<file path="src/rtl/mod_add_tree_pipe_pkg.sv">
// Shared defaults and elaboration helpers for the pipelined modular adder tree.
package mod_add_tree_pipe_pkg;

  localparam int DATA_W_DEF = 32;

  function automatic int clog2(input int n);
    int r;
    int v;
    r = 0;
    v = n - 1;
    while (v > 0) begin
      r++;
      v = v >> 1;
    end
    return r;
  endfunction

  function automatic bit lanes_ok(input int n);
    return (n >= 2) && ((n & (n - 1)) == 0);
  endfunction

endpackage

</file>
<file path="src/rtl/mod_add_tree_pipe_mod_add_unit.sv">
// Combinational modular adder: y = (a + b) mod q, valid when a, b < q.
module mod_add_unit
  import mod_add_tree_pipe_pkg::*;
#(
  parameter int DATA_W = DATA_W_DEF
) (
  input  logic [DATA_W-1:0] a,
  input  logic [DATA_W-1:0] b,
  input  logic [DATA_W-1:0] q,
  output logic [DATA_W-1:0] y
);

  logic [DATA_W:0]   s;
  logic [DATA_W+1:0] d;
  logic              unused_d_bit;

  // NOTE: every variable written in always_comb is assigned on all paths,
  // otherwise synthesis infers a latch to hold the old value.
  always_comb begin
    s = {1'b0, a} + {1'b0, b};
    d = {1'b0, s} - {2'b00, q};
    y = d[DATA_W+1] ? s[DATA_W-1:0] : d[DATA_W-1:0];
  end

  // With a, b < q a non-negative difference is below q, so this bit is always 0.
  assign unused_d_bit = d[DATA_W];

endmodule

</file>
<file path="src/rtl/mod_add_tree_pipe.sv">
// Pipelined modular adder tree reducing LANES residues mod q, with per-packet accumulation.
module mod_add_tree_pipe
  import mod_add_tree_pipe_pkg::*;
#(
  parameter int DATA_W = DATA_W_DEF,
  parameter int LANES  = 8
) (
  input  logic                    clk,
  input  logic                    rst_n,
  input  logic [DATA_W-1:0]       q,
  input  logic                    in_valid,
  output logic                    in_ready,
  input  logic [LANES*DATA_W-1:0] in_data,
  input  logic                    in_first,
  input  logic                    in_last,
  output logic                    out_valid,
  input  logic                    out_ready,
  output logic [DATA_W-1:0]       out_data
);

  localparam int LVLS = clog2(LANES);

  if (!lanes_ok(LANES)) begin : g_lanes_chk
    $error("mod_add_tree_pipe: LANES must be a power of 2 and >= 2");
  end

  logic en;

  // Heap-numbered tree: node 1 is the root, children of node i are 2i and 2i+1,
  // indices LANES..2*LANES-1 are the input lanes themselves.
  logic [DATA_W-1:0] node_sum [1:LANES-1];
  logic [DATA_W-1:0] node_d   [1:LANES-1];
  logic [DATA_W-1:0] node_q   [1:LANES-1];

  logic [LVLS:1]     vld_d, vld_q, first_d, first_q, last_d, last_q;
  logic [DATA_W-1:0] acc_d, acc_q, acc_sum;
  logic [DATA_W-1:0] out_data_d, out_data_q;
  logic              out_valid_d, out_valid_q;

  assign en        = !out_valid_q || out_ready;
  assign in_ready  = en;
  assign out_valid = out_valid_q;
  assign out_data  = out_data_q;

  for (genvar i = 1; i < LANES; i++) begin : g_node
    logic [DATA_W-1:0] a, b;
    if (2 * i >= LANES) begin : g_leaf
      assign a = in_data[(2*i-LANES)*DATA_W +: DATA_W];
      assign b = in_data[(2*i+1-LANES)*DATA_W +: DATA_W];
    end else begin : g_inner
      assign a = node_q[2*i];
      assign b = node_q[2*i+1];
    end
    mod_add_unit #(.DATA_W(DATA_W)) u_add (.a(a), .b(b), .q(q), .y(node_sum[i]));
  end

  mod_add_unit #(.DATA_W(DATA_W)) u_acc_add (.a(acc_q), .b(node_q[1]), .q(q), .y(acc_sum));

  always_comb begin
    for (int i = 1; i < LANES; i++) begin
      node_d[i] = en ? node_sum[i] : node_q[i];
    end
  end

  always_comb begin
    vld_d       = vld_q;
    first_d     = first_q;
    last_d      = last_q;
    acc_d       = acc_q;
    out_valid_d = out_valid_q;
    out_data_d  = out_data_q;
    if (en) begin
      vld_d[1]   = in_valid;
      first_d[1] = in_first;
      last_d[1]  = in_last;
      for (int l = 2; l <= LVLS; l++) begin
        vld_d[l]   = vld_q[l-1];
        first_d[l] = first_q[l-1];
        last_d[l]  = last_q[l-1];
      end
      // A consumed output drops unless a new last beat replaces it this same cycle.
      out_valid_d = 1'b0;
      if (vld_q[LVLS]) begin
        acc_d = first_q[LVLS] ? node_q[1] : acc_sum;
        if (last_q[LVLS]) begin
          out_valid_d = 1'b1;
          out_data_d  = acc_d;
        end
      end
    end
  end

  // NOTE: sequential state uses non-blocking assignments so every flop samples
  // the pre-edge values, independent of statement order.
  always_ff @(posedge clk or negedge rst_n) begin
    if (!rst_n) begin
      vld_q       <= '0;
      first_q     <= '0;
      last_q      <= '0;
      acc_q       <= '0;
      out_valid_q <= 1'b0;
      out_data_q  <= '0;
    end else begin
      vld_q       <= vld_d;
      first_q     <= first_d;
      last_q      <= last_d;
      acc_q       <= acc_d;
      out_valid_q <= out_valid_d;
      out_data_q  <= out_data_d;
    end
  end

  // NOTE: tree datapath registers carry no reset; the valid bits alone decide
  // whether their contents are ever consumed.
  always_ff @(posedge clk) begin
    node_q <= node_d;
  end

endmodule

</file>
<file path="config.mk">
export PLATFORM = ihp-sg13g2
export DESIGN_NAME = mod_add_tree_pipe
export DESIGN_NICKNAME = d
export VERILOG_FILES = /design/src/rtl/mod_add_tree_pipe_pkg.sv /design/src/rtl/mod_add_tree_pipe_mod_add_unit.sv /design/src/rtl/mod_add_tree_pipe.sv
export SDC_FILE = /design/constraint.sdc
export NUM_CORES = 1
export LEC_CHECK = 0
export BUFFER_PORTS_ARGS = -buffer_cell sg13g2_buf_2
export CELL_PAD_IN_SITES_DETAIL_PLACEMENT = 1
export CELL_PAD_IN_SITES_GLOBAL_PLACEMENT = 1
export CORE_MARGIN = 20
export CORE_UTILIZATION = 30
export CTS_BUF_LIST = sg13g2_buf_8
export DETAILED_ROUTE_END_ITERATION = 8
export MAX_ROUTING_LAYER = Metal4
export PLACE_DENSITY_LB_ADDON = 0.1
export SETUP_SLACK_MARGIN = 0.3
export SLEW_MARGIN = 20
export SYNTH_ARGS = -nofsm -noshare
export SYNTH_HDL_FRONTEND = slang
export SYNTH_HIERARCHICAL = 1
export SYNTH_SLANG_ARGS = --single-unit
</file>
<file path="constraint.sdc">
create_clock -name clk -period 5.1 [get_ports clk]
set_clock_uncertainty 0.1 [all_clocks]
set_input_delay 0 -clock clk [delete_from_list [all_inputs] [get_ports clk]]
set_output_delay 0 -clock clk [all_outputs]
set_load 0.05 [all_outputs]
</file>
==> reports/qor_table.md, run 1 <==
| Parameter | Reported |
|:---|:---|
| Run status | finished clean |
| Critical path's slowest cell | sg13g2_dlygate4sd3_1 |
| Top FF cell, synth | sg13g2_dfrbpq_1 |
| Core area | 0.263 mm^2 |
| Inserted Clock Buffers | 50 |
| Most numerous cell in the Yosys netlist | sg13g2_nand2_1 |
| Via count of the first global-routing pass | 45.8k |
| Total inserted antenna cells | 0 |
| Metal4 Routed Length | 3270 um |
| H-tree levels | 3 |
| Largest cells by area after synthesis | sg13g2_dfrbpq_1 18%, sg13g2_xnor2_1 11%, sg13g2_mux2_1 8.2% |
| Depth of the most critical reg-to-reg path | 27 |
| Number of warnings reported in the yosys synthesis log | 11 |
| Proportion of synthesized chip area in sequential cells | 0.183 |
| Antenna violations before repair | 1 |
| Cell area after technology mapping | 0.0797 mm^2 |
| Die Span X | 555 um |
| Stage delay of the slowest cell on the critical path | 0.40 ns |
| Pins over their fanout limit | 0 |
| Total negative setup slack | 0 ns |
| Beginning of the worst hold path | q[12] |
| Synthesis-stage register bit count | 298 |
| Category of the worst setup path capture point | register |
| Initial core utilization | 0.303 |
| # fillers | 20.0k |
| Row Count | 135 |
| Worst Path Buf+Inv | 8 |
| Total die area | 0.308 mm^2 |
| Clock edge transition at the registers on the reported setup and hold paths | 0.04 ns |
| WL Metal3 | 99700 um |
| Crit share post-route | 0.887 |
| Startpoint type of the worst setup path | primary input |
| Pin count of the biggest net entering global routing | 9 |
| Total routing resource utilization after global routing | 0.125 |
| Maximum achievable frequency | 0.221 GHz |
| Ranking of synthesized cells by instance count | 722 x sg13g2_nand2_1, 624 x sg13g2_xnor2_1, 568 x sg13g2_nor2_1 |
| Worst-path fanout max | 6 |
| Syn avg cell area | 12.6 um^2 |
| Final hold violation count | 0 |
| Number of well-tap cells placed | 0 |
| Cell occurring most often along the worst timing path | sg13g2_o21ai_1 |
| Maximum count of clock buffers along a single path | 3 |
| Cell family with the largest share of critical-path delay | compound AO/OA/AOI/OAI gates |
| Clock sink total | 298 |
| Final weighted congestion in routability-driven placement | 0.635 |
| Max-cap violations | 0 |
| Beginning of the worst register-to-register path | g_node[2].b[1]$_DFFE_PP_ |
| Layout overhead on the synthesized area | 7.49% |
| Number of different library cells in the post-synthesis netlist | 37 |
| Required time reported for the critical path endpoint | 5.24 ns |
| Count of pins on the block boundary | 328 |
| Min cycle time layout | 4.53 ns |
| Reg-to-reg critical path endpoint | g_node[1].a[8]$_DFFE_PP_ |
| Post-detail-place hpwl | 191000 um |
| Die Y-Extent | 555 um |
| Count of final max-slew check failures | 0 |
| Category of the most critical setup path | in2reg |
| Nets | 7363 |
| Slew Limit Headroom | 0.759 |
| TritonCTS clock tree | built |
| IO buf count | 327 |
| Yosys top cell area share | 0.183 |
| Global-route congestion overflow total | 0 |
| Routed via count divided by cell count | 6.20 |
| Setup repair after global routing missed its margin | false |
| Flop2flop setup slack | 0.64 ns |
| Worst Hold Class | in2reg |
| Final setup viols | 0 |
| Wire length on Metal2 | 121000 um |
| Number of design rule violations left after detail routing | 0 |
| Fraction of layout instances using a drive strength above 1 | 0.0841 |
| Final wirelength | 224000 um |
| DRC violation total after the first TritonRoute iteration | 1810 |
| Worst-Margin Slew | 0.604 ns |
| Worst path arrival time | 4.67 ns |
| Via count | 44.0k |
| Post-detailed-route wirelength per cell | 31.5 um |
| Top cell type by total area after synthesis | sg13g2_dfrbpq_1 |
| Endpoint of the worst hold path | g_node[2].a[12]$_DFFE_PP_ |
| Cell count after synthesis | 6334 |
| Number of iterations in the first detailed-routing pass | 5 |
| Clock latency reported for the late side of the worst-skew pair | 0.36 ns |
| Wire length of the first global-routing pass | 332000 um |
| Post-DRT Antenna Nets | 0 |
| Clk Tree Root Cell | sg13g2_buf_8 |
| Depth of the worst hold-timing path | 5 |
==> state kept, by name, summed over array words and instances, names as in the netlist <==
signal and cells:
last_q 3, acc_q 32, out_valid 1, g_node.a 96, first_q 3, out_data 32, vld_q 3, g_node.b 96
node_q 32
==> worst register-to-register path: cells and delay by family, from the launching register on <==
| family | cells | stage delay, ns |
|---|---|---|
| buf+inv | 5 | 0.74 |
| compound gates | 12 | 1.94 |
| mux | 1 | 0.13 |
| xor+xnor | 2 | 0.30 |
| flops | 1 | 0.30 |
| simple gates | 7 | 0.85 |
==> worst max-delay path by stage <==
stage / start / endpoint / slack [ns] / depth (start not counted)
2_1_floorplan: node_q[193]$_DFFE_PP_ / out_data[6]$_DFFE_PN0P_ / 1.41 / 28
3_3_place_gp: node_q[197]$_DFFE_PP_ / acc_q[9]$_DFFE_PN0P_ / 0.09 / 25
3_5_place_dp: node_q[197]$_DFFE_PP_ / acc_q[9]$_DFFE_PN0P_ / 0.05 / 25
4_1_cts: node_q[197]$_DFFE_PP_ / out_data[9]$_DFFE_PN0P_ / 0.30 / 26
5_1_grt: node_q[199]$_DFFE_PP_ / acc_q[4]$_DFFE_PN0P_ / 0.26 / 29
6_report: in_data[32] / g_node[2].a[31]$_DFFE_PP_ / 0.57 / 30
==> area by class of cell <==
type / instances / area, um^2 / area share
multi-input cells: 5374 / 58600 / 0.684
clock buffers: 59 / 1390 / 0.0162
inverters: 216 / 1180 / 0.0137
tie cells: 224 / 1630 / 0.0190
clock inverters: 14 / 94.3 / 0.00110
flip-flops and latches: 298 / 14600 / 0.171
repair buffers: 905 / 8170 / 0.0954
==> per-stage QoR <==
stage | hold slack, ns | cells | setup WS (ns) | cell area (um^2) | utilization
after floorplan | -0.00299 | 6557 | 1.41 | 81300 | -
after global placement | 0.0936 | 6869 | 0.0901 | 82400 | 0.314
after detailed placement | 0.0909 | 6869 | 0.0470 | 82400 | 0.314
after CTS | 0.000118 | 7003 | 0.302 | 84800 | 0.323
after global routing | 0.00231 | 7090 | 0.263 | 85600 | 0.326
final | 0.0650 | 7090 | 0.574 | 85600 | 0.326
==> kinds of logic after synthesis <==
family          count (synthesis)  share of synthesized area
compound gates               1336                      0.174
xor+xnor                     1000                      0.182
buf+inv                       661                     0.0826
flops                         298                      0.183
mux                           361                     0.0822
other cells                     1                  0.0000911
simple gates                 2677                      0.296
==> layer usage <==
metal	vias to the layer above	global-route usage	share of wire
Metal5	-	-	0
Metal1	23300	-	-
Metal3	437	0.149	0.45
Metal4	0	0.00120	0.015
Metal2	20200	0.219	0.54
==> placed cells by master, fill, tap and decap left out, types with 72 or more instances in the layout <==
master / count
sg13g2_a21o_1: 144
sg13g2_nor2b_1: 113
sg13g2_and2_1: 160
sg13g2_buf_1: 415
sg13g2_or2_1: 144
sg13g2_tiehi: 224
sg13g2_nand3_1: 224
sg13g2_nand2b_1: 101
sg13g2_a221oi_1: 184
sg13g2_buf_8: 72
sg13g2_nand4_1: 112
sg13g2_inv_1: 224
sg13g2_mux2_1: 361
sg13g2_a22oi_1: 104
sg13g2_nor2_1: 566
sg13g2_a21oi_1: 352
sg13g2_xor2_1: 376
sg13g2_nand2_1: 721
sg13g2_and3_1: 96
sg13g2_o21ai_1: 544
sg13g2_dfrbpq_1: 295
sg13g2_xnor2_1: 624
sg13g2_nor3_1: 208
sg13g2_buf_2: 404
==> repair_timing <==
| item | CTS | global route |
|---|---|---|
| endpoints found under the setup margin | 58 | 275 |
| pin swaps | 6 | 62 |
| endpoints found under the hold margin | 43 | 0 |
| hold buffers | 51 | 0 |
| setup buffers | 10 | 87 |
| resized for setup | 1 | 25 |
Power of run 1 is not shown: default switching activity piles up to over one toggle a cycle in this logic, so the estimate is an artifact.
==> run 2, diff against run 1 <==
--- a/config.mk
+++ b/config.mk
@@ -5,6 +5,7 @@
 export SDC_FILE = /design/constraint.sdc
 export NUM_CORES = 1
 export LEC_CHECK = 0
+export ABC_AREA = 1
 export BUFFER_PORTS_ARGS = -buffer_cell sg13g2_buf_2
 export CELL_PAD_IN_SITES_DETAIL_PLACEMENT = 1
 export CELL_PAD_IN_SITES_GLOBAL_PLACEMENT = 1
==> run 2 against run 1 <==
Wire length down 31%. Clock-buffer cell count down 8. Setup slack better by 0.22 ns. Critical path depth up 17. Final cell count up 4.3%. First-iteration DRC count down 45%. Global-route usage down 2.4 points. Non-clock buffer count down 275. Core utilization up 0.31 points. Sequential cell count unchanged. Area after synthesis down 14%.
==> reports/qor_table.md, run 2 <==
| Parameter | Reported | vs previous |
|:---|:---|:---|
| Core area | 0.225 mm^2 | -14% |
| Max-cap violations | 0 | unchanged |
| Min cycle time layout | 4.31 ns | -0.220 ns |
| Clock edge transition at the registers on the reported setup and hold paths | 0.04 ns | about the same |
| Wire length on Metal2 | 78300 um | -35% |
| Required time reported for the critical path endpoint | 5.20 ns | -0.04 ns |
| Maximum achievable frequency | 0.232 GHz | +5.1% |
| Maximum count of clock buffers along a single path | 3 | unchanged |
| Total routing resource utilization after global routing | 0.101 | -0.0236 |
| Post-detailed-route wirelength per cell | 20.7 um | -34% |
| Inserted Clock Buffers | 48 | -4.0% |
| Final wirelength | 153000 um | -31% |
| Category of the worst setup path capture point | register |  |
| Setup slack after placement | 0.761 ns | +0.714 ns |
| Number of iterations in the first detailed-routing pass | 6 | +1 |
| Global-route congestion overflow total | 0 | unchanged |
| Via count | 38.0k | -14% |
| Routed via count divided by cell count | 5.13 | -17% |
| Clk Tree Root Cell | sg13g2_buf_8 |  |
| Number of standard cells in the layout, taps in and fillers out | 7395 | +4.3% |
| Fraction of layout instances using a drive strength above 1 | 0.124 | +0.0403 |
| DRC violation total after the first TritonRoute iteration | 998 | -45% |
| Final setup viols | 0 | unchanged |
| Pins over their fanout limit | 0 | unchanged |
| Cell area after technology mapping | 0.0683 mm^2 | -14% |
| Post-layout worst setup margin | 0.794 ns | +0.220 ns |
| Initial core utilization | 0.303 | about the same |
| Worst Hold Class | in2reg |  |
| Number of well-tap cells placed | 0 | unchanged |
| Proportion of synthesized chip area in sequential cells | 0.214 | +0.0305 |
| Run status | finished clean |  |
| Worst-path fanout max | 8 | +2 |
| Startpoint type of the worst setup path | primary input |  |
| Number of design rule violations left after detail routing | 0 | unchanged |
| Nets | 7675 | +4.2% |
| Crit share post-route | 0.844 | -0.0431 |
| WL Metal3 | 73900 um | -26% |
| Post-DRT Antenna Nets | 0 | unchanged |
| Die Span X | 517 um | -6.9% |
| Worst-Margin Slew | 0.299 ns | -0.305 ns |
| Total negative setup slack | 0 ns | unchanged |
| Setup repair after global routing missed its margin | true |  |
| Worst path arrival time | 4.41 ns | -0.26 ns |
| Number of warnings reported in the yosys synthesis log | 11 | unchanged |
| Cell Count Post-Placement | 7287 | +6.1% |
| Top cell type by total area after synthesis | sg13g2_nand2_1 |  |
| Wire length of the first global-routing pass | 242000 um | -27% |
| Slew Limit Headroom | 0.881 | +0.122 |
| Synthesis-stage register bit count | 298 | unchanged |
| Post-detail-place hpwl | 135000 um | -29% |
| Yosys top cell area share | 0.221 | +0.0374 |
| Top FF cell, synth | sg13g2_dfrbpq_1 |  |
| Via count of the first global-routing pass | 40.3k | -12% |
| Syn avg cell area | 10.3 um^2 | -18% |
| Die Y-Extent | 517 um | -6.9% |
| Count of final max-slew check failures | 0 | unchanged |
| Antenna violations before repair | 6 | +5 |
| Category of the most critical setup path | in2reg |  |
| Stage delay of the slowest cell on the critical path | 0.36 ns | -0.04 ns |
| Most numerous cell in the Yosys netlist | sg13g2_nand2_1 |  |
| Cell occurring most often along the worst timing path | sg13g2_nand2_2 |  |
| Metal4 Routed Length | 998 um | -70% |
| Critical path's slowest cell | sg13g2_dlygate4sd3_1 |  |
| Final weighted congestion in routability-driven placement | 0.653 | +2.9% |
| Pin count of the biggest net entering global routing | 9 | unchanged |
| Clock latency reported for the late side of the worst-skew pair | 0.33 ns | -0.03 ns |
| Commonest non-fill, non-tap cell in the layout | sg13g2_nand2_1 |  |
| H-tree levels | 3 | unchanged |
| Clock sink total | 298 | unchanged |
| Layout overhead on the synthesized area | 8.48% |  |
| Number of different library cells in the post-synthesis netlist | 29 | -22% |
| Count of pins on the block boundary | 328 | unchanged |
| Total die area | 0.267 mm^2 | -13% |
| TritonCTS clock tree | built |  |
| Largest cells by area after synthesis | sg13g2_nand2_1 22%, sg13g2_dfrbpq_1 21%, sg13g2_nand2_2 7.3% |  |
| Cell count after synthesis | 6605 | +4.3% |
| Ranking of synthesized cells by instance count | 2076 x sg13g2_nand2_1, 838 x sg13g2_inv_1, 608 x sg13g2_nor2_1 |  |
| Most used cells in the layout excluding fill and tap cells | 2075 x sg13g2_nand2_1, 844 x sg13g2_inv_1, 607 x sg13g2_nor2_1 |  |
| Final hold violation count | 0 | unchanged |
| Row Count | 125 | -7.4% |
| Final core occ | 0.329 | +0.00311 |
| IO buf count | 327 | unchanged |
-- run 2: kinds of logic after synthesis --
kind of cell           synth area share
XOR/XNOR                         0.0714
other                          0.000106
flip-flops                        0.214
AO/OA/AOI/OAI                     0.104
buffers and inverters             0.107
AND/OR/NAND/NOR                   0.504
-- run 2: metrics by stage --
step / cell area, um^2 / hold WS [ns]
after detailed placement: 72200 / 0.0717
after floorplan: 69900 / -0.00299
after global placement: 72200 / 0.0699
after CTS: 73900 / 0.00196
after global routing: 74100 / 0.0345
final: 74100 / 0.0608
-- run 2: metal layers --
layer / global-route usage / share of wire
Metal2: 0.162 / 0.51
Metal3: 0.133 / 0.48
Metal4: 0.000232 / 0.0065
Metal5: - / 0
-- run 2: final timing paths --
kind | slack [ns] | endpoint | cells after the start | from
min in group asynchronous | 0.19 | out_data[1]$_DFFE_PN0P_ | 2 | rst_n
hold reg to reg | 0.19 | first_q[3]$_DFFE_PN0P_ | 2 | first_q[2]$_DFFE_PN0P_
setup reg to reg | 0.87 | acc_q[9]$_DFFE_PN0P_ | 44 | acc_q[1]$_DFFE_PN0P_
max in group asynchronous | 3.94 | out_data[30]$_DFFE_PN0P_ | 5 | rst_n
setup / recovery | 0.79 | g_node[2].a[19]$_DFFE_PP_ | 47 | in_data[32]
hold / removal | 0.06 | g_node[2].b[9]$_DFFE_PP_ | 8 | q[9]
-- run 2: timing repair --
| item | 4_1_cts | 5_1_grt |
|---|---|---|
| hold endpoints to repair | 36 | 0 |
| setup buffers | 0 | 12 |
| hold buffers | 33 | 0 |
| setup endpoints to repair | 0 | 29 |
| resized for setup | 0 | 13 |
-- run 2: layout make-up --
class                      count  area (um^2)
fill                       18200       151000
multi-input combinational   5330        46400
sequential                   298        14600
timing repair buffer         630         5520
inverter                     849         4650
tie                          224         1630
clock buffer                  51         1200
clock inverter                 7         39.9
antenna                        6         32.7
-- run 2: critical path: cells and delay by family --
family	cells	cell delay [ns]
AO/OA/AOI/OAI	4	0.39
buffers and inverters	5	1.13
AND/OR/NAND/NOR	38	2.88
Power of run 2 is left out for the same reason.
==> run 3, diff against run 2 <==
--- a/config.mk
+++ b/config.mk
@@ -5,7 +5,7 @@
 export SDC_FILE = /design/constraint.sdc
 export NUM_CORES = 1
 export LEC_CHECK = 0
-export ABC_AREA = 1
+export ABC_AREA = 0
 export BUFFER_PORTS_ARGS = -buffer_cell sg13g2_buf_2
 export CELL_PAD_IN_SITES_DETAIL_PLACEMENT = 1
 export CELL_PAD_IN_SITES_GLOBAL_PLACEMENT = 1
==> constraint.sdc (replaced) <==
create_clock -name clk -period 3.55 [get_ports clk]
set_clock_uncertainty 0.1 [all_clocks]
set_input_delay 0 -clock clk [delete_from_list [all_inputs] [get_ports clk]]
set_output_delay 0 -clock clk [all_outputs]
set_load 0.05 [all_outputs]
==> run 3 against run 2 <==
The flow now finishes with violations (setup timing). Sequential share of layout area down 6.3 points. Via count up 39%. Register-to-register slack worse by 1.7 ns. Critical path depth up 10. Sequential cell count unchanged. Worst hold slack worse by 0.037 ns. Global-route usage up 3.8 points. Critical endpoint is now g_node[2].b[3]$_DFFE_PP_. Largest cell class unchanged.
==> reports/qor_table.md, run 3 (same netlist as run 1, synthesis figures left out) <==
| Parameter | Reported | vs previous |
|:---|:---|:---|
| DRC violation total after the first TritonRoute iteration | 2400 | +140% |
| # fillers | 20.2k | +11% |
| Total die area | 0.308 mm^2 | +15% |
| Stage delay of the slowest cell on the critical path | 0.18 ns | -0.18 ns |
| Row Count | 135 | +8.0% |
| H-tree levels | 3 | unchanged |
| Global-route congestion overflow total | 0 | unchanged |
| Worst-Margin Slew | 0.454 ns | +0.155 ns |
| Maximum achievable frequency | 0.217 GHz |  |
| Core area | 0.263 mm^2 | +17% |
| Final wirelength | 254000 um | +66% |
| Post-layout worst setup margin | -1.05 ns | -1.85 ns |
| Worst Hold Class | in2reg |  |
| TritonCTS clock tree | built |  |
| Post-detail-place hpwl | 208000 um | +54% |
| Required time reported for the critical path endpoint | 3.71 ns | -1.49 ns |
| Category of the most critical setup path | in2reg |  |
| Violated checks | setup timing |  |
| Die Span X | 555 um | +7.4% |
| Cell family with the largest share of critical-path delay | buffers and inverters |  |
| Setup repair after global routing missed its margin | true |  |
| Die Y-Extent | 555 um | +7.4% |
| Cts-stage hold buffer count | 22 | -33% |
| Antenna violations before repair | 2 | -4 |
| Post-detailed-route wirelength per cell | 26.8 um | +30% |
| Nets | 9730 | +27% |
| Count of pins on the block boundary | 328 | unchanged |
| Clock latency reported for the late side of the worst-skew pair | 0.37 ns | +0.04 ns |
| Worst-path fanout max | 4 | -4 |
| Number of iterations in the first detailed-routing pass | 5 | -1 |
| Total routing resource utilization after global routing | 0.139 | +0.0378 |
| Via count | 52.8k | +39% |
| IO buf count | 327 | unchanged |
| Slew Limit Headroom | 0.819 | -0.0620 |
| Inserted Clock Buffers | 50 | +4.2% |
| Clock sink total | 298 | unchanged |
| Category of the worst setup path capture point | register |  |
| Clock edge transition at the registers on the reported setup and hold paths | 0.04 ns | about the same |
| Final core occ | 0.414 | +0.0853 |
| Worst Path Buf+Inv | 49 | +44 |
| Final weighted congestion in routability-driven placement | 0.631 | -3.4% |
| Run status | complete, but fails checks |  |
| Startpoint type of the worst setup path | primary input |  |
| Pin count of the biggest net entering global routing | 9 | unchanged |
| Clk Tree Root Cell | sg13g2_buf_8 |  |
| Number of well-tap cells placed | 0 | unchanged |
| Cell occurring most often along the worst timing path | sg13g2_buf_1 |  |
| Final setup viols | 256 | +256 |
| Critical path's slowest cell | sg13g2_nor3_2 |  |
| Max-cap violations | 0 | unchanged |
| Fraction of layout instances using a drive strength above 1 | 0.145 | +0.0206 |
| Count of final max-slew check failures | 0 | unchanged |
| Worst path arrival time | 4.76 ns | +0.35 ns |
| Min cycle time layout | 4.60 ns |  |
| Wire length of the first global-routing pass | 376000 um | +55% |
| Crit share post-route | 1.30 |  |
| Maximum count of clock buffers along a single path | 3 | unchanged |
| Initial core utilization | 0.303 | about the same |
| Commonest non-fill, non-tap cell in the layout | sg13g2_buf_1 |  |
| Routed via count divided by cell count | 5.59 | +8.8% |
| Via count of the first global-routing pass | 54.4k | +35% |
| Number of design rule violations left after detail routing | 0 | unchanged |
| Most used cells in the layout excluding fill and tap cells | 2374 x sg13g2_buf_1, 633 x sg13g2_buf_2, 624 x sg13g2_xnor2_1 |  |
| Post-DRT Antenna Nets | 0 | unchanged |
| Final hold violation count | 0 | unchanged |
| Pins over their fanout limit | 0 | unchanged |
| Layout overhead on the synthesized area | 36.7% |  |
run 3: cell types whose count changed in the layout (fill, tap and decap cells not counted), moves of 250 or more:
cell            previous run  this run
sg13g2_inv_1             844       224
sg13g2_nand2_1          2075       514
sg13g2_buf_2             340       633
sg13g2_xnor2_1           144       624
sg13g2_nand2_2           459       209
sg13g2_mux2_1              0       357
sg13g2_buf_1             254      2374
run 3: final timing paths:
check,startpoint,to,slack (ns),cells past startpoint
max,q[1],g_node[2].b[3]$_DFFE_PP_,-1.05,57
min,q[29],g_node[2].a[29]$_DFFE_PP_,0.02,5
max reg2reg,node_q[193]$_DFFE_PP_,acc_q[22]$_DFFE_PN0P_,-0.82,41
min reg2reg,out_data[25]$_DFFE_PN0P_,out_data[25]$_DFFE_PN0P_,0.22,1
max in group asynchronous,rst_n,acc_q[17]$_DFFE_PN0P_,2.35,5
min in group asynchronous,rst_n,out_data[7]$_DFFE_PN0P_,0.15,2
run 3: layout make-up:
| cell class | count | area (um^2) | area share |
|---|---|---|---|
| multi-input cells | 5374 | 60000 | 0.551 |
| repair buffers | 3272 | 30000 | 0.275 |
| flip-flops and latches | 298 | 14600 | 0.134 |
| tie cells | 224 | 1630 | 0.0149 |
| clock buffers | 58 | 1370 | 0.0126 |
| inverters | 216 | 1180 | 0.0108 |
| clock inverters | 16 | 107 | 0.000983 |
| diodes | 1 | 5.44 | 0.0000500 |
run 3: through the flow:
| stage | TNS, ns | instances | hold WS (ns) | cell area, um^2 | worst slack (ns) |
|---|---|---|---|---|---|
| 6_report | -116.26 | 9459 | 0.0241 | 109000 | -1.05 |
| 5_1_grt | -192.41 | 9459 | -0.0354 | 109000 | -1.12 |
| 4_1_cts | -73.21 | 9270 | -0.0406 | 106000 | -0.558 |
| 3_3_place_gp | -164.59 | 8765 | 0.0946 | 98700 | -1.15 |
| 2_1_floorplan | -1.01 | 6557 | -0.00299 | 82400 | -0.0530 |
| 3_5_place_dp | -176.08 | 8765 | 0.0945 | 98700 | -1.16 |
run 3: timing repair:
item / CTS / global route
endpoints found under the setup margin: 288 / 288
setup buffers: 409 / 188
pin swaps: 257 / 276
resized for setup: 251 / 241
endpoints found under the hold margin: 32 / 1
run 3: layer usage:
layer	up-vias	routed length [um]	track usage
Metal1	28100	-	-
Metal2	24000	140000	0.250
Metal3	787	107000	0.157
Metal4	0	7930	0.00541
Metal5	-	0	-
run 3: worst min-delay path: stages:
cell	delay, ns
sg13g2_buf_2	0.14
sg13g2_xor2_1	0.10
sg13g2_nand2_2	0.04
sg13g2_xor2_1	0.05
sg13g2_mux2_1	0.10
Power of run 3 is left out for the same reason.
